--- src/rtl/decode_queue.sv ---
// MIPS32 decode stage: DEPTH-entry instruction FIFO feeding a registered decoded record; 2-edge latency, 1/cycle.
// in_ready depends only on FIFO occupancy and flush; a stalled record holds while the FIFO keeps filling.
module decode_queue #(
    parameter int DEPTH   = 4,
    parameter int PC_W    = 32,
    parameter int EXT_OPS = 1
) (
    input  logic                   clk,
    input  logic                   rst_n,
    input  logic                   flush,
    input  logic                   in_valid,
    output logic                   in_ready,
    input  logic [31:0]            in_instr,
    input  logic [PC_W-1:0]        in_pc,
    output logic                   out_valid,
    input  logic                   out_ready,
    output logic [PC_W-1:0]        out_pc,
    output logic [13:0]            out_op,
    output logic [4:0]             out_rs,
    output logic [4:0]             out_rt,
    output logic [4:0]             out_rd,
    output logic                   out_rs_valid,
    output logic                   out_rt_valid,
    output logic                   out_rd_valid,
    output logic [5:0]             out_funct,
    output logic [31:0]            out_imm32,
    output logic [25:0]            out_jtarget,
    output logic                   out_illegal,
    output logic [$clog2(DEPTH):0] count
);
    localparam int AW = $clog2(DEPTH);
    localparam int CW = AW + 1;
    localparam logic [CW-1:0] FULL = CW'(DEPTH);
    localparam bit EXT = (EXT_OPS != 0);

    localparam int OP_ALU   = 0;
    localparam int OP_ORI   = 1;
    localparam int OP_LUI   = 2;
    localparam int OP_LW    = 3;
    localparam int OP_SW    = 4;
    localparam int OP_BEQ   = 5;
    localparam int OP_J     = 6;
    localparam int OP_JAL   = 7;
    localparam int OP_JR    = 8;
    localparam int OP_SYS   = 9;
    localparam int OP_ADDIU = 10;
    localparam int OP_BNE   = 11;
    localparam int OP_SLT   = 12;
    localparam int OP_JALR  = 13;

    // Which op flags make each field meaningful
    localparam logic [13:0] RS_MASK    = 14'h3D3B;
    localparam logic [13:0] RT_MASK    = 14'h1C3F;
    localparam logic [13:0] RD_MASK    = 14'h3001;
    localparam logic [13:0] RTYPE_MASK = 14'h3301;
    localparam logic [13:0] SEXT_MASK  = 14'h0C38;

    logic [31:0]     mem_instr [DEPTH];
    logic [PC_W-1:0] mem_pc    [DEPTH];
    logic [AW-1:0]   wr_ptr, rd_ptr;
    logic            push, pop;
    logic [31:0]     head;
    logic [PC_W-1:0] head_pc;

    logic [13:0] d_op;
    logic        d_rs_v, d_rt_v, d_rd_v;
    logic [4:0]  d_rs, d_rt, d_rd;
    logic [5:0]  d_funct;
    logic [31:0] d_imm;
    logic [25:0] d_jt;

    assign in_ready = (count < FULL) && !flush;
    assign push     = in_valid && in_ready;
    assign pop      = (count != '0) && (!out_valid || out_ready) && !flush;
    assign head     = mem_instr[rd_ptr];
    assign head_pc  = mem_pc[rd_ptr];

    always_ff @(posedge clk) begin
        if (push) begin
            mem_instr[wr_ptr] <= in_instr;
            mem_pc[wr_ptr]    <= in_pc;
        end
    end

    always_ff @(posedge clk or negedge rst_n) begin
        if (!rst_n) begin
            wr_ptr <= '0;
            rd_ptr <= '0;
            count  <= '0;
        end else if (flush) begin
            wr_ptr <= '0;
            rd_ptr <= '0;
            count  <= '0;
        end else begin
            if (push) wr_ptr <= wr_ptr + AW'(1);
            if (pop)  rd_ptr <= rd_ptr + AW'(1);
            count <= count + {{AW{1'b0}}, push} - {{AW{1'b0}}, pop};
        end
    end

    always_comb begin
        d_op = '0;
        if (head[31:26] == 6'h00) begin
            case (head[5:0])
                6'h21, 6'h23: d_op[OP_ALU]  = 1'b1;
                6'h08:        d_op[OP_JR]   = 1'b1;
                6'h0c:        d_op[OP_SYS]  = 1'b1;
                6'h2a:        d_op[OP_SLT]  = EXT;
                6'h09:        d_op[OP_JALR] = EXT;
                default:      d_op = '0;
            endcase
        end else begin
            case (head[31:26])
                6'h0d:   d_op[OP_ORI]   = 1'b1;
                6'h0f:   d_op[OP_LUI]   = 1'b1;
                6'h23:   d_op[OP_LW]    = 1'b1;
                6'h2b:   d_op[OP_SW]    = 1'b1;
                6'h04:   d_op[OP_BEQ]   = 1'b1;
                6'h02:   d_op[OP_J]     = 1'b1;
                6'h03:   d_op[OP_JAL]   = 1'b1;
                6'h05:   d_op[OP_BNE]   = EXT;
                6'h09:   d_op[OP_ADDIU] = EXT;
                default: d_op = '0;
            endcase
        end

        d_rs_v  = |(d_op & RS_MASK);
        d_rt_v  = |(d_op & RT_MASK);
        d_rd_v  = |(d_op & RD_MASK);
        d_rs    = d_rs_v ? head[25:21] : 5'd0;
        d_rt    = d_rt_v ? head[20:16] : 5'd0;
        d_rd    = d_rd_v ? head[15:11] : 5'd0;
        d_funct = (|(d_op & RTYPE_MASK)) ? head[5:0] : 6'd0;
        d_jt    = (d_op[OP_J] || d_op[OP_JAL]) ? head[25:0] : 26'd0;

        d_imm = '0;
        if (|(d_op & SEXT_MASK)) d_imm = {{16{head[15]}}, head[15:0]};
        else if (d_op[OP_ORI])   d_imm = {16'h0, head[15:0]};
        else if (d_op[OP_LUI])   d_imm = {head[15:0], 16'h0};
    end

    always_ff @(posedge clk or negedge rst_n) begin
        if (!rst_n) begin
            out_valid    <= 1'b0;
            out_pc       <= '0;
            out_op       <= '0;
            out_rs       <= '0;
            out_rt       <= '0;
            out_rd       <= '0;
            out_rs_valid <= 1'b0;
            out_rt_valid <= 1'b0;
            out_rd_valid <= 1'b0;
            out_funct    <= '0;
            out_imm32    <= '0;
            out_jtarget  <= '0;
            out_illegal  <= 1'b0;
        end else if (flush) begin
            out_valid <= 1'b0;
        end else if (pop) begin
            out_valid    <= 1'b1;
            out_pc       <= head_pc;
            out_op       <= d_op;
            out_rs       <= d_rs;
            out_rt       <= d_rt;
            out_rd       <= d_rd;
            out_rs_valid <= d_rs_v;
            out_rt_valid <= d_rt_v;
            out_rd_valid <= d_rd_v;
            out_funct    <= d_funct;
            out_imm32    <= d_imm;
            out_jtarget  <= d_jt;
            out_illegal  <= (d_op == '0);
        end else if (out_ready) begin
            out_valid <= 1'b0;
        end
    end
endmodule

--- config.mk ---
export PLATFORM = asap7
export DESIGN_NAME = decode_queue
export DESIGN_NICKNAME = d
export VERILOG_FILES = /design/src/rtl/decode_queue.sv
export SDC_FILE = /design/constraint.sdc
export NUM_CORES = 1
export LEC_CHECK = 0
export BUFFER_PORTS_ARGS = -buffer_cell BUFx2_ASAP7_75t_R
export CORE_MARGIN = 0.75
export CORE_UTILIZATION = 64
export CORNER = TC
export DETAILED_ROUTE_END_ITERATION = 6
export GPL_ROUTABILITY_DRIVEN = 0
export PLACE_DENSITY = 0.89
export SETUP_SLACK_MARGIN = 40.0
export SYNTH_ARGS = -nofsm -noshare
export SYNTH_HDL_FRONTEND = slang
export SYNTH_SLANG_ARGS = --single-unit
export TNS_END_PERCENT = 50
--- constraint.sdc ---
# times in ps, capacitances in fF
create_clock -name clk -period 530 [get_ports clk]
set_input_delay 132.5 -clock clk [delete_from_list [all_inputs] [get_ports clk]]
set_output_delay 132.5 -clock clk [all_outputs]
set_load 1 [all_outputs]
--- asap7_excerpts/config.mk ---
# Some lines of asap7/config.mk
# A value set with ?= is a default, which the design's own settings replace.
export DONT_USE_CELLS          = *x1p*_ASAP7* *xp*_ASAP7*
export DONT_USE_CELLS          += SDF* ICG*
export PLACE_DENSITY ?= 0.60
export MIN_ROUTING_LAYER       ?= M2
export MIN_CLK_ROUTING_LAYER   ?= M4
export MAX_ROUTING_LAYER       ?= M7
--- asap7_excerpts/tech.lef ---
# Some lines of asap7/lef/asap7_tech_1x_201209.lef
LAYER M1
  TYPE ROUTING ;
  DIRECTION VERTICAL ;
  PITCH 0.036 ;
  WIDTH 0.018 ;
END M1
LAYER M2
  TYPE ROUTING ;
  DIRECTION HORIZONTAL ;
  WIDTH 0.018 ;
  PITCH 0.045 0.036 ;
END M2
LAYER M3
  TYPE ROUTING ;
  DIRECTION VERTICAL ;
  PITCH 0.036 ;
  WIDTH 0.018 ;
END M3
LAYER M4
  TYPE ROUTING ;
  DIRECTION HORIZONTAL ;
  PITCH 0.048 ;
  WIDTH 0.024 ;
END M4
LAYER M5
  TYPE ROUTING ;
  DIRECTION VERTICAL ;
  PITCH 0.048 ;
  WIDTH 0.024 ;
END M5
LAYER M6
  TYPE ROUTING ;
  DIRECTION HORIZONTAL ;
  PITCH 0.064 ;
  WIDTH 0.032 ;
END M6
LAYER M7
  TYPE ROUTING ;
  DIRECTION VERTICAL ;
  PITCH 0.064 ;
  WIDTH 0.032 ;
  TYPE ROUTING ;
  DIRECTION VERTICAL ;
END M7
# Some lines of asap7/lef/asap7sc7p5t_28_R_1x_220121a.lef
SITE asap7sc7p5t
  CLASS CORE ;
  SIZE 0.054 BY 0.270 ;
END asap7sc7p5t
--- asap7_excerpts/setRC.tcl ---
# Some lines of asap7/setRC.tcl
# kohm/um and fF/um, for estimates until the routed wires are extracted.
set_layer_rc -layer M2 -resistance 4.62311E-02 -capacitance 1.84542E-01
set_layer_rc -layer M3 -resistance 3.63251E-02 -capacitance 1.53955E-01
set_layer_rc -layer M4 -resistance 2.03083E-02 -capacitance 1.89434E-01
set_layer_rc -layer M5 -resistance 1.93005E-02 -capacitance 1.71593E-01
set_layer_rc -layer M6 -resistance 1.18619E-02 -capacitance 1.76146E-01
set_layer_rc -layer M7 -resistance 1.25311E-02 -capacitance 1.47030E-01
set_wire_rc -signal -resistance 3.23151E-02 -capacitance 1.73323E-01
set_wire_rc -clock -resistance 5.13971E-02 -capacitance 1.44549E-01
--- asap7_excerpts/cells.lib ---
/* Parts of the Liberty data used for synthesis and timing (excerpt, values as in the source).
   Cells: for some kinds of gate, the type with the most instances after synthesis of run 1. Some
   cells of the worst setup path after layout of run 1 are included. Some of that path's arcs have
   their delay table, with only the index points near the path's slews and loads. Of an arc's
   conditions, only those that set its delay on the path are kept. All files have the units and
   conditions of the first. Other cells, attributes and tables are omitted. */
/* asap7/lib/NLDM/asap7sc7p5t_AO_RVT_TT_nldm_211120.lib.gz */
library (asap7sc7p5t_AO_RVT_TT_nldm_211120) {
  delay_model : table_lookup;
  capacitive_load_unit (1,ff);
  leakage_power_unit : "1pW";
  time_unit : "1ps";
  voltage_unit : "1V";
  input_threshold_pct_fall : 50;
  input_threshold_pct_rise : 50;
  nom_temperature : 25;
  nom_voltage : 0.7;
  output_threshold_pct_fall : 50;
  output_threshold_pct_rise : 50;
  slew_lower_threshold_pct_fall : 10;
  slew_lower_threshold_pct_rise : 10;
  slew_upper_threshold_pct_fall : 90;
  slew_upper_threshold_pct_rise : 90;
  operating_conditions (PVT_0P7V_25C) {
    process : 1;
    temperature : 25;
    voltage : 0.7;
  }
  lu_table_template (delay_template_7x7_x1) {
    variable_1 : input_net_transition;
    variable_2 : total_output_net_capacitance;
  }
  cell (AO21x1_ASAP7_75t_R) {
    area : 0.08748;
    leakage_power () {
      value : 121.333;
    }
    pin (Y) {
      direction : output;
      function : "(A1 * A2) + (B)";
    }
    pin (A1) {
      direction : input;
      capacitance : 0.556025;
      rise_capacitance : 0.556025;
      fall_capacitance : 0.547479;
    }
    pin (A2) {
      direction : input;
      capacitance : 0.57002;
      rise_capacitance : 0.57002;
      fall_capacitance : 0.56961;
    }
    pin (B) {
      direction : input;
      capacitance : 0.570737;
      rise_capacitance : 0.56451;
      fall_capacitance : 0.570737;
    }
  }
  cell (AO221x1_ASAP7_75t_R) {
    area : 0.1458;
    pin (Y) {
      direction : output;
      function : "(A1 * A2) + (B1 * B2) + (C)";
      timing () {
        related_pin : "C";
        timing_sense : positive_unate;
        timing_type : combinational;
        when : "(A1 * !A2 * !B1 * !B2)";
        cell_rise (delay_template_7x7_x1) {
          index_1 ("20, 40, 80");
          index_2 ("0.72, 1.44");
          values ( \
            "22.9005, 26.1287", \
            "28.5142, 31.8007", \
            "36.2168, 39.6353" \
          );
        }
      }
    }
    pin (A1) {
      direction : input;
      capacitance : 0.47191;
      rise_capacitance : 0.464921;
      fall_capacitance : 0.47191;
    }
    pin (A2) {
      direction : input;
      capacitance : 0.437606;
      rise_capacitance : 0.435392;
      fall_capacitance : 0.437606;
    }
    pin (B1) {
      direction : input;
      capacitance : 0.517836;
      rise_capacitance : 0.517645;
      fall_capacitance : 0.517836;
    }
    pin (B2) {
      direction : input;
      capacitance : 0.484954;
      rise_capacitance : 0.484954;
      fall_capacitance : 0.479405;
    }
    pin (C) {
      direction : input;
      capacitance : 0.481658;
      rise_capacitance : 0.475252;
      fall_capacitance : 0.481658;
    }
  }
  cell (AO31x2_ASAP7_75t_R) {
    area : 0.23328;
    pin (Y) {
      direction : output;
      function : "(A1 * A2 * A3) + (B)";
      timing () {
        related_pin : "B";
        timing_sense : positive_unate;
        timing_type : combinational;
        when : "(A1 * A2 * !A3)";
        cell_fall (delay_template_7x7_x1) {
          index_1 ("10, 20");
          index_2 ("5.76, 11.52, 23.04, 46.08");
          values ( \
            "29.609, 39.3205, 58.1913, 95.6987", \
            "32.8447, 42.5675, 61.4427, 98.947" \
          );
        }
      }
    }
    pin (A1) {
      direction : input;
      capacitance : 1.10756;
      rise_capacitance : 1.09548;
      fall_capacitance : 1.10756;
    }
    pin (A2) {
      direction : input;
      capacitance : 1.03094;
      rise_capacitance : 1.03094;
      fall_capacitance : 1.02899;
    }
    pin (A3) {
      direction : input;
      capacitance : 1.02065;
      rise_capacitance : 1.02065;
      fall_capacitance : 1.01781;
    }
    pin (B) {
      direction : input;
      capacitance : 0.911775;
      rise_capacitance : 0.911775;
      fall_capacitance : 0.910546;
    }
  }
}
/* asap7/lib/NLDM/asap7sc7p5t_INVBUF_RVT_TT_nldm_220122.lib.gz */
library (asap7sc7p5t_INVBUF_RVT_TT_nldm_211120) {
  lu_table_template (delay_template_7x7_x1) {
    variable_1 : input_net_transition;
    variable_2 : total_output_net_capacitance;
  }
  cell (BUFx6f_ASAP7_75t_R) {
    area : 0.1458;
    pin (Y) {
      direction : output;
      function : "A";
      timing () {
        related_pin : "A";
        timing_sense : positive_unate;
        timing_type : combinational;
        cell_fall (delay_template_7x7_x1) {
          index_1 ("20, 40");
          index_2 ("46.08, 92.16");
          values ( \
            "46.7578, 72.028", \
            "53.0502, 78.4474" \
          );
        }
      }
    }
    pin (A) {
      direction : input;
      capacitance : 1.20287;
      rise_capacitance : 1.20169;
      fall_capacitance : 1.20287;
    }
  }
  cell (INVx1_ASAP7_75t_R) {
    area : 0.04374;
    leakage_power () {
      value : 51.1588;
    }
    pin (Y) {
      direction : output;
      function : "!A";
    }
    pin (A) {
      direction : input;
      capacitance : 0.619928;
      rise_capacitance : 0.619928;
      fall_capacitance : 0.619647;
    }
  }
}
/* asap7/lib/NLDM/asap7sc7p5t_OA_RVT_TT_nldm_211120.lib.gz */
library (asap7sc7p5t_OA_RVT_TT_nldm_211120) {
  lu_table_template (delay_template_7x7_x1) {
    variable_1 : input_net_transition;
    variable_2 : total_output_net_capacitance;
  }
  cell (OA211x2_ASAP7_75t_R) {
    area : 0.11664;
    pin (Y) {
      direction : output;
      function : "(A1 * B * C) + (A2 * B * C)";
      timing () {
        related_pin : "C";
        timing_sense : positive_unate;
        timing_type : combinational;
        when : "(A1 * A2 * B)";
        cell_fall (delay_template_7x7_x1) {
          index_1 ("40, 80, 160");
          index_2 ("1.44, 2.88");
          values ( \
            "49.774, 53.8421", \
            "64.0913, 68.2256", \
            "86.499, 91.0953" \
          );
        }
      }
    }
    pin (A1) {
      direction : input;
      capacitance : 0.488092;
      rise_capacitance : 0.483123;
      fall_capacitance : 0.488092;
    }
    pin (A2) {
      direction : input;
      capacitance : 0.516908;
      rise_capacitance : 0.516651;
      fall_capacitance : 0.516908;
    }
    pin (B) {
      direction : input;
      capacitance : 0.393812;
      rise_capacitance : 0.393812;
      fall_capacitance : 0.387549;
    }
    pin (C) {
      direction : input;
      capacitance : 0.404454;
      rise_capacitance : 0.404454;
      fall_capacitance : 0.395856;
    }
  }
}
/* asap7/lib/NLDM/asap7sc7p5t_SEQ_RVT_TT_nldm_220123.lib */
library (asap7sc7p5t_SEQ_RVT_TT_nldm_220123) {
  lu_table_template (delay_template_7x7) {
    variable_1 : input_net_transition;
    variable_2 : total_output_net_capacitance;
  }
  cell (DFFASRHQNx1_ASAP7_75t_R) {
    area : 0.37908;
    pin (QN) {
      direction : output;
      function : "IQN";
      timing () {
        related_pin : "CLK";
        timing_sense : non_unate;
        timing_type : rising_edge;
        cell_fall (delay_template_7x7) {
          index_1 ("5, 10, 20, 40");
          index_2 ("0.72, 1.44, 2.88, 5.76");
          values ( \
            "52.3163, 58.133, 67.2161, 80.6453", \
            "54.0278, 59.8579, 68.9454, 82.3745", \
            "57.3852, 63.2169, 72.3062, 85.7377", \
            "63.0432, 68.8819, 77.9739, 91.4094" \
          );
        }
      }
    }
    pin (CLK) {
      direction : input;
      capacitance : 0.462899;
      rise_capacitance : 0.462899;
      fall_capacitance : 0.461096;
    }
    pin (D) {
      direction : input;
      capacitance : 0.561679;
      rise_capacitance : 0.561679;
      fall_capacitance : 0.558755;
    }
    pin (RESETN) {
      direction : input;
      capacitance : 0.73979;
      rise_capacitance : 0.73979;
      fall_capacitance : 0.737324;
    }
    pin (SETN) {
      direction : input;
      capacitance : 1.07945;
      rise_capacitance : 1.07724;
      fall_capacitance : 1.07945;
    }
    ff (IQN,IQNN) {
      clear : "!SETN";
      clocked_on : "CLK";
      next_state : "!D";
      preset : "!RESETN";
    }
  }
}
/* asap7/lib/NLDM/asap7sc7p5t_SIMPLE_RVT_TT_nldm_211120.lib.gz */
library (asap7sc7p5t_SIMPLE_RVT_TT_nldm_211120) {
  lu_table_template (delay_template_7x7_x1) {
    variable_1 : input_net_transition;
    variable_2 : total_output_net_capacitance;
  }
  cell (NOR2x1_ASAP7_75t_R) {
    area : 0.08748;
    leakage_power () {
      value : 82.0628;
    }
    pin (Y) {
      direction : output;
      function : "(!A * !B)";
      timing () {
        related_pin : "B";
        timing_sense : negative_unate;
        timing_type : combinational;
        cell_rise (delay_template_7x7_x1) {
          index_1 ("40, 80, 160");
          index_2 ("0.72, 1.44");
          values ( \
            "15.6756, 20.4139", \
            "19.9003, 26.358", \
            "25.2662, 33.8815" \
          );
        }
      }
    }
    pin (A) {
      direction : input;
      capacitance : 1.00136;
      rise_capacitance : 0.963743;
      fall_capacitance : 1.00136;
    }
    pin (B) {
      direction : input;
      capacitance : 1.01718;
      rise_capacitance : 1.01718;
      fall_capacitance : 1.01471;
    }
  }
  cell (OR4x1_ASAP7_75t_R) {
    area : 0.10206;
    pin (Y) {
      direction : output;
      function : "(A) + (B) + (C) + (D)";
      timing () {
        related_pin : "B";
        timing_sense : positive_unate;
        timing_type : combinational;
        cell_fall (delay_template_7x7_x1) {
          index_1 ("20, 40, 80");
          index_2 ("2.88, 5.76");
          values ( \
            "48.1986, 59.2439", \
            "52.866, 63.899", \
            "60.4896, 71.8317" \
          );
        }
      }
    }
    pin (A) {
      direction : input;
      capacitance : 0.596175;
      rise_capacitance : 0.596175;
      fall_capacitance : 0.592498;
    }
    pin (B) {
      direction : input;
      capacitance : 0.551855;
      rise_capacitance : 0.541074;
      fall_capacitance : 0.551855;
    }
    pin (C) {
      direction : input;
      capacitance : 0.547777;
      rise_capacitance : 0.537029;
      fall_capacitance : 0.547777;
    }
    pin (D) {
      direction : input;
      capacitance : 0.567232;
      rise_capacitance : 0.554792;
      fall_capacitance : 0.567232;
    }
  }
}
### Word-level counts from Yosys, hierarchy flattened

Memory sizes are Yosys's and may differ from the RTL's. A register that Yosys moved wholly into a read port is not among the register bits.
Cells that the tools add are included.

* flip-flop bits (word level): 105
* bits in latches: 0
* bits in writable memories: 256
* memory bits (read-only): 0
* output and inout port bits: 134
* memories: 2

* add/subtract/negate cells: 4
* multipliers: 0
* divide/modulo/power cells: 0
* $lt $le $gt $ge: 1
* eq/ne operators: 15
* shifts and indexed selects: 0
* mux-type cells: 33
* bitwise logic cells: 1
* reduce and logical (&&, ||, !) cells: 22

Memories
* mem_instr: words 4, bits a word 32, rd ports 1, clocked after Yosys merged registers in 0, wr ports 1, line 58 `logic [31:0] mem_instr [DEPTH];`
* mem_pc: words 4, bits a word 32, rd ports 1, clocked after Yosys merged registers in 1, wr ports 1, line 59 `logic [PC_W-1:0] mem_pc [DEPTH];`

Operators by type and width (number)
* 32-bit 2-to-1 mux: 3
* 6-bit by 4-bit equality test with 1-bit output, second input constant: 6
* 6-bit equality test, second input constant: 5
* 26-bit 2-to-1 mux: 1
* 1-bit 2-to-1 mux: 19
* 5-bit 2-to-1 mux: 3
* 14-bit zero test: 1
* 14-bit 2-to-1 mux: 1
* 6-bit by 2-bit equality test with 1-bit output, second input constant: 2
* 6-bit by 3-bit equality test with 1-bit output, second input constant: 2
* 10-bit OR reduction: 1
* 5-bit OR reduction: 2
* 9-bit OR reduction: 1
* 2-bit 2-to-1 mux: 4
* 6-bit zero test: 1
* 6-bit 2-to-1 mux: 1
* 3-bit nonzero test: 2
* 2-bit by 1-bit adder with 2-bit output, second input constant: 2
* 1-bit logical AND: 4
* 2-bit nonzero test: 2
* 3-bit by 1-bit adder with 3-bit output: 1
* 1-bit zero test: 3
* 3-bit < comparator, second input constant: 1
* 3-bit 2-to-1 mux: 1
* 6 further kinds: 7

### Depth between registers and ports, before layout

Gate-level depths: netlist of run 1.
An unclocked memory read counts as a cell.

* depth after elaboration: 8
* mapped depth: 9
* depth with buffers taken out: 7

### Least setup slack after synthesis of run 1

No wires, ideal clock.

* path kind: flip-flop to flip-flop
* start: register rd_ptr[0]
* end: register out_rs[4]
* library setup time: 20.5 ps
* data arrival time: 339.5 ps
* data required time: 509.5 ps
* path slack: 170.0 ps
* stages on the path, launching flop included: 10
* cell sequence: DFFASRHQNx1 > INVx1 > BUFx4f > AOI211x1 > OR4x1 > OR5x1 > AO31x2 > BUFx12f > NOR2x1 > AO221x2

* cells in the longest elaborated chain, start to end: 7
* elaborated cells on any way between the ends: 27
* those cells by class: eq/ne: 11; mux: 12; reduce/logical: 3; memory: 1

Ends and longest elaborated chain
* from (decl): line 60 `logic [AW-1:0] wr_ptr, rd_ptr;`
* from (signal assigned): line 96 `if (pop) rd_ptr <= rd_ptr + AW'(1);`
* memory 4 x 32 bit (*)
* 6-bit equality test: line 104 `case (head[5:0])`
* 2-bit OR reduction: line 104
* 1-bit 2-to-1 mux: line 104
* 14-bit 2-to-1 mux: line 103 `if (head[31:26] == 6'h00) begin`
* 10-bit OR reduction: line 127 `d_rs_v = |(d_op & RS_MASK);`
* 5-bit 2-to-1 mux (*): line 130 `d_rs = d_rs_v ? head[25:21] : 5'd0;`
* to (signal assigned): line 163 `out_rs <= d_rs;`
* to (decl): line 19 `output logic [4:0] out_rs,`

Mark *: on every way between the ends. The rest lies on a longest branch, timed or not.
A chain may end at the register's enable or synchronous reset.

### Worst setup path in the final report of run 1

* start: register rd_ptr[1]
* end: register out_rs[0]

Same word-level chain as after synthesis.

### Cells and area after synthesis of run 1, for the excerpt's cell types

Instances and area
* NOR2x1: number 286, area of all instances 25.019 sq um
* AO21x1: number 275, area of all instances 24.057 sq um
* INVx1: number 261, area of all instances 11.416 sq um
* DFFASRHQNx1: number 135, area of all instances 51.176 sq um
* OA211x2: number 117, area of all instances 13.647 sq um
* AO221x1: number 20, area of all instances 2.916 sq um
* OR4x1: number 6, area of all instances 0.612 sq um
* AO31x2: number 1, area of all instances 0.233 sq um
* BUFx6f: number 1, area of all instances 0.146 sq um
* types not in the excerpt (30): number 756, area of all instances 122.559 sq um
* all cells: number 1858, area of all instances 251.782 sq um

### Worst setup path after layout of run 1, arc by arc

Loads are pin plus wire capacitance. Wire resistance can move a delay away from a plain table lookup.

* path kind: flip-flop to flip-flop
* launch clock arrival: 101.7 ps

Arc by arc
* DFFASRHQNx1: arc CLK to QN, transitions rise to fall, input wire delay 0.0 ps, slew at the input 15.8 ps, load 2.54 fF, arc delay 68.6 ps, output arrival 170.3 ps
* BUFx6f: arc A to Y, transitions fall to fall, input wire delay 0.2 ps, slew at the input 36.2 ps, load 51.84 fF, arc delay 47.1 ps, output arrival 217.6 ps
* OA211x2: arc C to Y, transitions fall to fall, input wire delay 15.8 ps, slew at the input 86.6 ps, load 2.47 fF, arc delay 68.8 ps, output arrival 302.2 ps
* OR4x1: arc B to Y, transitions fall to fall, input wire delay 0.2 ps, slew at the input 20.5 ps, load 5.34 fF, arc delay 57.1 ps, output arrival 359.6 ps
* OR5x1: arc B to Y, transitions fall to fall, input wire delay 1.0 ps, slew at the input 47.3 ps, load 1.01 fF, arc delay 51.0 ps, output arrival 411.6 ps
* AO31x2: arc B to Y, transitions fall to fall, input wire delay 0.1 ps, slew at the input 18.5 ps, load 17.98 fF, arc delay 50.6 ps, output arrival 462.2 ps
* NOR2x1: arc B to Y, transitions fall to rise, input wire delay 3.3 ps, slew at the input 70.9 ps, load 0.78 fF, arc delay 19.4 ps, output arrival 485.0 ps
* AO221x1: arc C to Y, transitions rise to rise, input wire delay 0.1 ps, slew at the input 23.9 ps, load 0.82 fF, arc delay 24.4 ps, output arrival 509.5 ps

* data arrival time: 509.6 ps
* data required time: 611.2 ps
* path slack: 101.6 ps

==> reports/summary.txt, run 1 <==
====================================================================================
Top-level I/O count                                                              203
Overall global routing resource usage                                          12.5%
P_leak                                                                        211 nW
Tightest Pin Transition                                                       351 ps
Worst slack at placement                                                      111 ps
Wirelength, routed                                                           4.74 mm
Required @ worst endpoint                                                     611 ps
Maximum vdd ir drop                                                          4.88 mV
Via density                                                                     7.30
Buffer cell driving the clock tree root                                 BUFx4_ASAP7_75t_R
Worst setup EP type                                                         register
Arrival time worst endpoint                                                   510 ps
Relative slew slack                                                           -9.66%
Global-route wire length before repair                                       7.61 mm
Cells along the critical path                                           BUFx6f, OA211x2, OR4x1, OR5x1, AO31x2, NOR2x1, AO221x1
Post-CTS setup-driven buffer insertion count                                       0
Library cells used by synthesis                                                   39
M4 usage in global routing                                                     3.42%
Run status                                                              finished, violations left
Depth of the most critical reg-to-reg path                                         7
Fraction of M3 tracks used by global routing                                   24.9%
Sequential fraction of the synthesis area                                      50.0%
DRC violations left                                                                0
Grt ovf                                                                            0
Final max-slew violation count                                                    33
Area added between synthesis and finish                                        11.7%
Cell with the largest stage delay on the worst path                     OA211x2_ASAP7_75t_R
Peak clock frequency supported by timing                                    2330 MHz
Detailed-routing wirelength on M2                                            1.65 mm
Total Die Area                                                             455 sq um
Setup TNS Final                                                                 0 ps
Worst clock skew                                                             8.11 ps
Wire length on M4                                                        634 microns
Hold-fix buffer count after cts                                                    0
Width of the die                                                        21.3 microns
Max FO, Critical Path                                                             70
Starting density of the core                                                   64.5%
Mean cell area of the mapped netlist                                     0.136 sq um
Floorplan Core Area                                                        391 sq um
Final Cell Area                                                            281 sq um
Count of buffering cells on the critical path with inverters included              1
CTS H-tree depth                                                                   2
Resized cells post-CTS                                                             0
Final core utilization                                                         72.0%
Longest individual stage delay on the worst path                               69 ps
Busiest grt layer                                                                 M2
CTS Buf Count                                                                     45
Worst Hold Path Cells                                                              2
Net total in the final layout                                                  2,204
FP Rows                                                                           73
Minimum clock period after layout                                             428 ps
RSZ-0062 raised after global routing                                              no
Port-buffer cells                                                                201
Post-route non-filler standard cell count                                      2,317
TritonCTS clock tree                                                           built
Y dimension of the die                                                  21.3 microns
Total number of vias                                                          16,900
Depth of the critical timing path with buffers and inverters included              7
Via count of the first global-routing pass                                    15,600
Placed cell count                                                              2,233
Filler instances                                                               1,887
Worst setup SP type                                                         register
Final HPWL DP                                                                3.11 mm
Count of state elements after synthesis                                          391
Global-route track usage on M2                                                 29.6%
Average wire length per cell after detail routing                       2.04 microns
Clock Sink Count                                                                 391
Standard cell area after detailed placement                                270 sq um
Clock-pin transition on the worst setup and hold timing paths                  16 ps
Remaining antenna violation count after routing                                    0
Max-capacitance violation count                                                    0
Final setup fails                                                                  0
Kind of cell adding the most delay to the critical path                 compound AO/OA/AOI/OAI gates
Initial DRT Pass Iterations                                                        4
M3 wire len                                                                  2.26 mm
Power density normalized to cell area                                   14,400 nW/um^2
Ratio of cells with drive above 1 in the final layout                          24.0%
Ant diodes                                                                         0
Period Utilization, post-route                                                 80.8%
Start-to-end type of the worst setup path                               register to register
Violations in the final reports                                         max-slew violations
Maximum number of pins on one net before global-route repair                     158
Gate count of the mapped netlist                                               1,858
Worst-Skew Late Latency                                                       103 ps
Ys Warns                                                                           1
Final hold violation count                                                         0
Setup ws final                                                                102 ps
Drt first-iter violations                                                        355
Path category of the worst min-delay check                              primary input to register
Clock buffer depth                                                                 3
Mapped cell area                                                           252 sq um
====================================================================================
[metrics by stage]
stage / hold slack (ps) / power, mW
floorplan: 54.8 / 3.12
global placement: 57.1 / 3.34
detailed placement: 57.9 / 3.38
CTS: 41.0 / 4.05
global route: 37.3 / 4.19
finish: 46.4 / 4.06
[per-layer routing]
layer / share of wire [%] / vias up
M1: - / 6502
M2: 35 / 9025
M3: 48 / 1223
M4: 13 / 154
M5: 4.1 / 0
M6: 0 / 0
M7: 0 / -
[sequential cells by signal, indices dropped and copies added, names as in the netlist, 5 cells and up]
register,count
out_op,14
mem_instr,128
out_imm32,32
out_rt,5
out_jtarget,26
out_pc,32
out_rs,5
out_rd,5
mem_pc,128
[synthesized netlist by cell type, drive strengths merged]
master / instances / share of area, %
AOI211: 4 / 0.28
AO22: 48 / 2.5
AOI21: 6 / 0.28
OR5: 6 / 0.28
NOR2: 286 / 9.9
AND3: 10 / 0.35
OA211: 117 / 5.4
OAI21: 20 / 0.93
INV: 262 / 4.6
DFFASRHQN: 135 / 20
AO221: 21 / 1.2
XNOR2: 3 / 0.19
OAI22: 10 / 0.58
AO211: 2 / 0.19
OR2: 16 / 0.56
OA21: 47 / 1.9
AO31: 1 / 0.093
TIELO: 1 / 0.017
OR4: 6 / 0.24
DFFHQN: 256 / 30
AND2: 21 / 0.73
MAJ: 1 / 0.052
OR3: 46 / 1.6
NAND3: 2 / 0.13
TIEHI: 1 / 0.017
FA: 1 / 0.081
AO21: 275 / 9.6
NOR3: 2 / 0.13
NAND2: 121 / 4.2
AND5: 2 / 0.093
BUF: 129 / 3.9
[layout make-up]
cell class / count / area, sq um / share of cell area [%]
Tie cell: 136 / 5.95 / 2.11
Sequential cell: 391 / 126 / 44.7
Timing Repair Buffer: 224 / 17.7 / 6.29
Tap cell: 146 / 4.26 / 1.51
Inverter: 262 / 11.5 / 4.08
Clock inverter: 7 / 0.423 / 0.150
Multi-Input combinational cell: 1074 / 105 / 37.2
Clock buffer: 77 / 11.1 / 3.95
[power by group]
group	total, mW	switching, mW	internal, mW
clock	0.689	0.304	0.385
sequential	1.75	0.260	1.49
combinational	1.62	0.784	0.835
total	4.06	1.35	2.71
[final timing paths]
check                        startpoint             to  slack (ps)
max                           rd_ptr[1]      out_rs[0]         102
min in group asynchronous         rst_n  out_imm32[23]          54
min                               flush      out_valid          46
max in group asynchronous         rst_n      out_pc[1]         360
max reg2reg                   rd_ptr[1]      out_rs[0]         102
min reg2reg                out_rd_valid   out_rd_valid          58
[logic make-up after synthesis]
logic type | count (synthesis) | synth area share [%]
AO/OA/AOI/OAI | 551 | 23.0
AND/OR/NAND/NOR | 518 | 18.2
buffers and inverters | 391 | 8.45
flip-flops | 391 | 50.0
XOR/XNOR | 3 | 0.191
adder cells (fa/ha/maj) | 2 | 0.133
other | 2 | 0.0347
[layout by cell type, fill, tap and decap left out, types with 8 or more instances in the layout]
cell type                count
DFFASRHQNx1_ASAP7_75t_R    135
AO22x1_ASAP7_75t_R          43
AND2x2_ASAP7_75t_R          21
NOR2x1_ASAP7_75t_R         286
AND3x1_ASAP7_75t_R          10
DFFHQNx1_ASAP7_75t_R       256
OAI22x1_ASAP7_75t_R         10
NAND2x1_ASAP7_75t_R        121
AO221x1_ASAP7_75t_R         20
OA21x2_ASAP7_75t_R          47
BUFx6f_ASAP7_75t_R          11
BUFx4_ASAP7_75t_R            8
BUFx3_ASAP7_75t_R            9
AO21x1_ASAP7_75t_R         275
BUFx2_ASAP7_75t_R          211
BUFx8_ASAP7_75t_R           42
BUFx4f_ASAP7_75t_R          14
OR2x2_ASAP7_75t_R           16
OAI21x1_ASAP7_75t_R         20
INVx1_ASAP7_75t_R          264
OA211x2_ASAP7_75t_R        117
OR3x1_ASAP7_75t_R           45
TIEHIx1_ASAP7_75t_R        135
(Power assumes the default switching activity.)
==> inputs of run 2 (changes only) <==
CORE_UTILIZATION = 59   (was 64)
PLACE_DENSITY = 0.83   (was 0.89)
clock period = 430 ps   (was 530 ps; I/O delays follow)
==> reports/summary.txt, run 2 (synthesis gave the netlist of run 1 again) <==
=====================================================================================
Run status                                                               finished, final reports clean
Path category of the worst min-delay check                               primary input to register
Remaining antenna violation count after routing                                     0
Width of the die                                                         22.2 microns
Overall global routing resource usage                                           11.8%
Worst clock skew                                                              7.40 ps
CTS Buf Count                                                                      45
Starting density of the core                                                    59.5%
Hold Worst Slack                                                              22.2 ps
Capture instance of the worst register-to-register path                     out_rd[3]
Hold-fix buffer count after cts                                                     0
Via count of the first global-routing pass                                     15,300
Required @ worst endpoint                                                      507 ps
Y dimension of the die                                                   22.2 microns
Depth of the most critical reg-to-reg path                                          7
Setup TNS Final                                                                  0 ps
Most frequent standard cell in the layout excluding fill and tap cells   NOR2x1_ASAP7_75t_R
Period Utilization, post-route                                                  88.6%
Part of the total power dissipated in the clock network                         17.5%
Floorplan Core Area                                                         423 sq um
Top-level I/O count                                                               203
Drt first-iter violations                                                         456
Cells along the critical path                                            INVx2, OA211x2, OR4x2, OR5x1, AO31x2, BUFx6f, OAI22x1
Max-capacitance violation count                                                     0
Clock Sink Count                                                                  391
TritonCTS clock tree                                                            built
Peak clock frequency supported by timing                                     2620 MHz
Global-route wire length before repair                                        7.59 mm
Count of buffering cells on the critical path with inverters included               2
Kind of cell adding the most delay to the critical path                  simple AND/OR/NAND/NOR gates
Total Die Area                                                              491 sq um
Wire length on M4                                                         609 microns
Minimum setup slack among reg-to-reg paths                                      49 ps
Filler instances                                                                2,048
Cell with the largest stage delay on the worst path                      DFFASRHQNx1_ASAP7_75t_R
CTS H-tree depth                                                                    2
Worst Hold Path Cells                                                               2
FP Rows                                                                            76
Final setup fails                                                                   0
Via density                                                                      7.16
Internal Pwr Total                                                            3.39 mW
RSZ-0062 raised after global routing                                              yes
Final HPWL DP                                                                 3.21 mm
Area added between synthesis and finish                                         13.3%
Endpoint of the worst hold-timing path                                      out_valid
Share of power burned in registers                                              42.6%
Maximum vdd ir drop                                                           6.27 mV
Power density normalized to cell area                                    17,700 nW/um^2
Ratio of cells with drive above 1 in the final layout                           24.8%
Final hold violation count                                                          0
Clock-pin transition on the worst setup and hold timing paths                   17 ps
HP Start                                                                        flush
Net total in the final layout                                                   2,223
Crit Reg-Reg Startpoint                                                     rd_ptr[1]
Minimum clock period after layout                                              381 ps
Start-to-end type of the worst setup path                                register to register
Initial DRT Pass Iterations                                                         4
Leading cell types in the layout, fill and taps excluded                 NOR2x1_ASAP7_75t_R (286), AO21x1_ASAP7_75t_R (275), INVx1_ASAP7_75t_R (262)
DRC violations left                                                                 0
Detailed-routing wirelength on M2                                             1.75 mm
Worst setup EP type                                                          register
Tightest Pin Transition                                                        301 ps
P_leak                                                                         220 nW
Ant diodes                                                                          0
Uppermost metal layer occupied by signal nets                                      M5
Top Registers                                                            mem_instr x128, mem_pc x128
Net Switching                                                                 1.66 mW
Worst setup SP type                                                          register
Port-buffer cells                                                                 201
Final max-slew violation count                                                      0
Average wire length per cell after detail routing                        2.05 microns
Grt ovf                                                                             0
Worst-Skew Late Latency                                                        103 ps
Relative slew slack                                                             6.07%
Part of the power in combinational logic                                        40.0%
M3 wire len                                                                   2.23 mm
Buffer cell driving the clock tree root                                  BUFx4_ASAP7_75t_R
Max FO, Critical Path                                                              16
Total number of vias                                                           16,800
Arrival time worst endpoint                                                    458 ps
Longest individual stage delay on the worst path                                73 ps
Sw Ratio                                                                        32.9%
Wirelength, routed                                                            4.79 mm
Maximum number of pins on one net before global-route repair                      121
Clock buffer depth                                                                  3
=====================================================================================
## run 2: stage by stage
stage	instance area (sq um)	utilization, %	worst slack [ps]	instances	total power [mW]
3_5_place_dp	272	64.3	21.9	2249	4.17
3_3_place_gp	272	64.3	32.0	2249	4.13
5_1_grt	285	67.4	39.0	2341	5.23
4_1_cts	285	67.3	44.6	2337	5.04
6_report	285	67.4	49.0	2341	5.05
2_1_floorplan	258	-	70.0	1992	3.84
## run 2: final cells by class
class,instances,area (sq um),area share (%)
Clock buffer,79,11.8,4.13
Clock inverter,4,0.233,0.0818
Inverter,262,11.5,4.03
Multi-Input combinational cell,1074,105,36.7
Sequential cell,391,126,44.1
Tap cell,152,4.43,1.55
Tie cell,136,5.95,2.08
Timing Repair Buffer,243,21.0,7.37
## run 2: worst max-delay path by stage
stage | start | end | cells past startpoint | slack, ps
floorplan | rd_ptr[0] | out_rs[4] | 9 | 70
global placement | rd_ptr[0] | out_rs[4] | 8 | 32
detailed placement | rd_ptr[0] | out_rs[1] | 8 | 22
CTS | rd_ptr[0] | out_rs[4] | 9 | 45
global route | rd_ptr[1] | out_rd[2] | 7 | 39
finish | rd_ptr[1] | out_rd[3] | 7 | 49
## run 2: what timing repair did
item                                    4_1_cts  5_1_grt
gates resized for setup                       2        9
pin swaps                                     1        1
gates cloned                                  0        3
setup buffers                                 5        1
endpoints found under the setup margin       34       21
endpoints found under the hold margin         0        0
## run 2: power groups by stage
stage / clock (mW) / sequential, mW / combinational (mW)
final: 0.883 / 2.15 / 2.02
after global routing: 0.925 / 2.18 / 2.13
after CTS: 0.888 / 2.15 / 2.00
after detailed placement: 0 / 2.18 / 1.99
after global placement: 0 / 2.18 / 1.96
after floorplan: 0 / 2.15 / 1.69
## run 2: per-layer routing
| layer | GRT usage, % | vias to the layer above |
|---|---|---|
| M1 | - | 6539 |
| M2 | 28.2 | 8981 |
| M3 | 22.9 | 1088 |
| M4 | 3.58 | 160 |
| M5 | 3.33 | 0 |
| M6 | 0 | 0 |
| M7 | 0 | - |
==> inputs of run 3 (changes only) <==
--- a/config.mk
+++ b/config.mk
@@ -7,5 +7,4 @@
 export LEC_CHECK = 0
 export BUFFER_PORTS_ARGS = -buffer_cell BUFx2_ASAP7_75t_R
-export CORE_MARGIN = 0.75
 export CORE_UTILIZATION = 59
 export CORNER = TC
==> constraint.sdc (replaced) <==
# times in ps, capacitances in fF
create_clock -name clk -period 430 [get_ports clk]
set_input_delay 107.5 -clock clk [delete_from_list [all_inputs] [get_ports clk]]
set_output_delay 107.5 -clock clk [all_outputs]
set_load 0.5 [all_outputs]
==> reports/summary.txt, run 3 (synthesis gave the netlist of run 1 again) <==
=====================================================================================
Run status                                                               finished, violations left
Violations in the final reports                                          max-slew violations
DRC violations left                                                                 0
RSZ-0062 raised after global routing                                              yes
Clock Sink Count                                                                  391
Initial DRT Pass Iterations                                                         6
Final hold violation count                                                          0
Clock-pin transition on the worst setup and hold timing paths                   15 ps
Worst setup EP type                                                          register
Maximum vdd ir drop                                                           5.87 mV
Filler instances                                                                2,089
Max FO, Critical Path                                                             116
Buffer cell driving the clock tree root                                  BUFx4_ASAP7_75t_R
Ratio of cells with drive above 1 in the final layout                           24.7%
Setup ws final                                                                14.1 ps
Final max-slew violation count                                                     20
Worst setup SP type                                                          register
Via density                                                                      7.18
Post-route non-filler standard cell count                                       2,340
Port-buffer cells                                                                 201
Total number of vias                                                           16,800
Start-to-end type of the worst setup path                                register to register
Average wire length per cell after detail routing                        2.07 microns
P_leak                                                                         220 nW
CTS H-tree depth                                                                    2
Period Utilization, post-route                                                  96.7%
Cells along the critical path                                            BUFx12, BUFx10, NAND2x1, OA211x2, OR3x1, OA21x2
Top Registers                                                            mem_instr x128, mem_pc x128
Overall global routing resource usage                                           11.3%
Arrival time worst endpoint                                                    497 ps
Setup TNS Final                                                                  0 ps
Maximum number of pins on one net before global-route repair                      117
Minimum clock period after layout                                              416 ps
Power density normalized to cell area                                    17,500 nW/um^2
Top-level I/O count                                                               203
Final HPWL DP                                                                 3.22 mm
Most frequent standard cell in the layout excluding fill and tap cells   NOR2x1_ASAP7_75t_R
Path category of the worst min-delay check                               primary input to async pin
Leading cell types in the layout, fill and taps excluded                 NOR2x1_ASAP7_75t_R (285), AO21x1_ASAP7_75t_R (275), INVx1_ASAP7_75t_R (263)
Worst clock skew                                                              7.34 ps
CTS Buf Count                                                                      47
FP Rows                                                                            76
Longest individual stage delay on the worst path                                75 ps
Cell with the largest stage delay on the worst path                      DFFASRHQNx1_ASAP7_75t_R
Tightest Pin Transition                                                        327 ps
Total Die Area                                                              513 sq um
Minimum setup slack among reg-to-reg paths                                      14 ps
Area added between synthesis and finish                                         13.3%
Width of the die                                                         22.7 microns
Hold Worst Slack                                                              19.8 ps
Via count of the first global-routing pass                                     15,300
Net total in the final layout                                                   2,221
Global-route wire length before repair                                        7.67 mm
Floorplan Core Area                                                         423 sq um
Wirelength, routed                                                            4.84 mm
Required @ worst endpoint                                                      511 ps
Clock buffer depth                                                                  3
Final setup fails                                                                   0
TritonCTS clock tree                                                            built
Kind of cell adding the most delay to the critical path                  buffers and inverters
Relative slew slack                                                            -2.12%
Drt first-iter violations                                                         461
Placed cell count                                                               2,247
Starting density of the core                                                    59.5%
Max-capacitance violation count                                                     0
Grt ovf                                                                             0
Peak clock frequency supported by timing                                     2400 MHz
Worst-Skew Late Latency                                                        104 ps
Y dimension of the die                                                   22.7 microns
Ant diodes                                                                          0
Total power                                                                   5.00 mW
Worst slack at placement                                                      38.2 ps
Remaining antenna violation count after routing                                     0
Count of buffering cells on the critical path with inverters included               2
=====================================================================================
==> run 3: cell type report <==
cell class	count	area [sq um]	area share [%]
inverter	262	11.5	4.03
clock buffer	81	11.2	3.92
clock inverter	5	0.554	0.194
multi-input combinational	1074	105	36.7
tie	136	5.95	2.09
tap	152	4.43	1.55
timing repair buffer	239	21.2	7.42
sequential	391	126	44.1
==> run 3: path summary, 6_finish.rpt <==
check                          start  cells past startpoint              to
setup reg to reg           rd_ptr[0]                      6       out_pc[9]
setup / recovery           rd_ptr[0]                      6       out_pc[9]
hold / removal                 rst_n                      1  out_jtarget[9]
min in group clk               flush                      2       out_valid
hold reg to reg            out_op[9]                      1       out_op[9]
max in group asynchronous      rst_n                      2   out_imm32[28]
==> run 3: through the flow <==
step / utilization, % / area (sq um)
3_3_place_gp: 64.4 / 273
6_report: 67.4 / 285
2_1_floorplan: - / 258
5_1_grt: 67.4 / 285
3_5_place_dp: 64.4 / 273
4_1_cts: 67.2 / 285
==> run 3: report_power, final <==
| group | internal, mW | leakage, nW | switching [mW] | total, mW |
|---|---|---|---|---|
| clock network | 0.475 | 14.7 | 0.377 | 0.852 |
| logic | 1.05 | 126 | 0.943 | 1.99 |
| registers | 1.83 | 79.6 | 0.319 | 2.15 |
| total | 3.36 | 220 | 1.64 | 5.00 |
==> run 3: what timing repair did <==
item,in CTS,in global routing
resized for setup,2,10
pin swaps,1,2
endpoints found under the setup margin,11,43
setup buffers,3,3
hold buffers,0,0
cloned,0,1
==> run 3: worst register-to-register path, stage delays in order (launching register included) <==
cell and delay [ps]:
DFFASRHQNx1_ASAP7_75t_R 75, BUFx12_ASAP7_75t_R 44, BUFx10_ASAP7_75t_R 49, NAND2x1_ASAP7_75t_R 150, OA211x2_ASAP7_75t_R 35, OR3x1_ASAP7_75t_R 18
OA21x2_ASAP7_75t_R 22
==> run 3: metal layers <==
layer	vias to the layer above	wire (microns)	global-route usage [%]
M1	6536	-	-
M3	1079	2270	22.5
M4	159	625	3.51
M7	-	0	0
M2	9038	1760	26.4
M5	0	181	3.27
M6	0	0	0
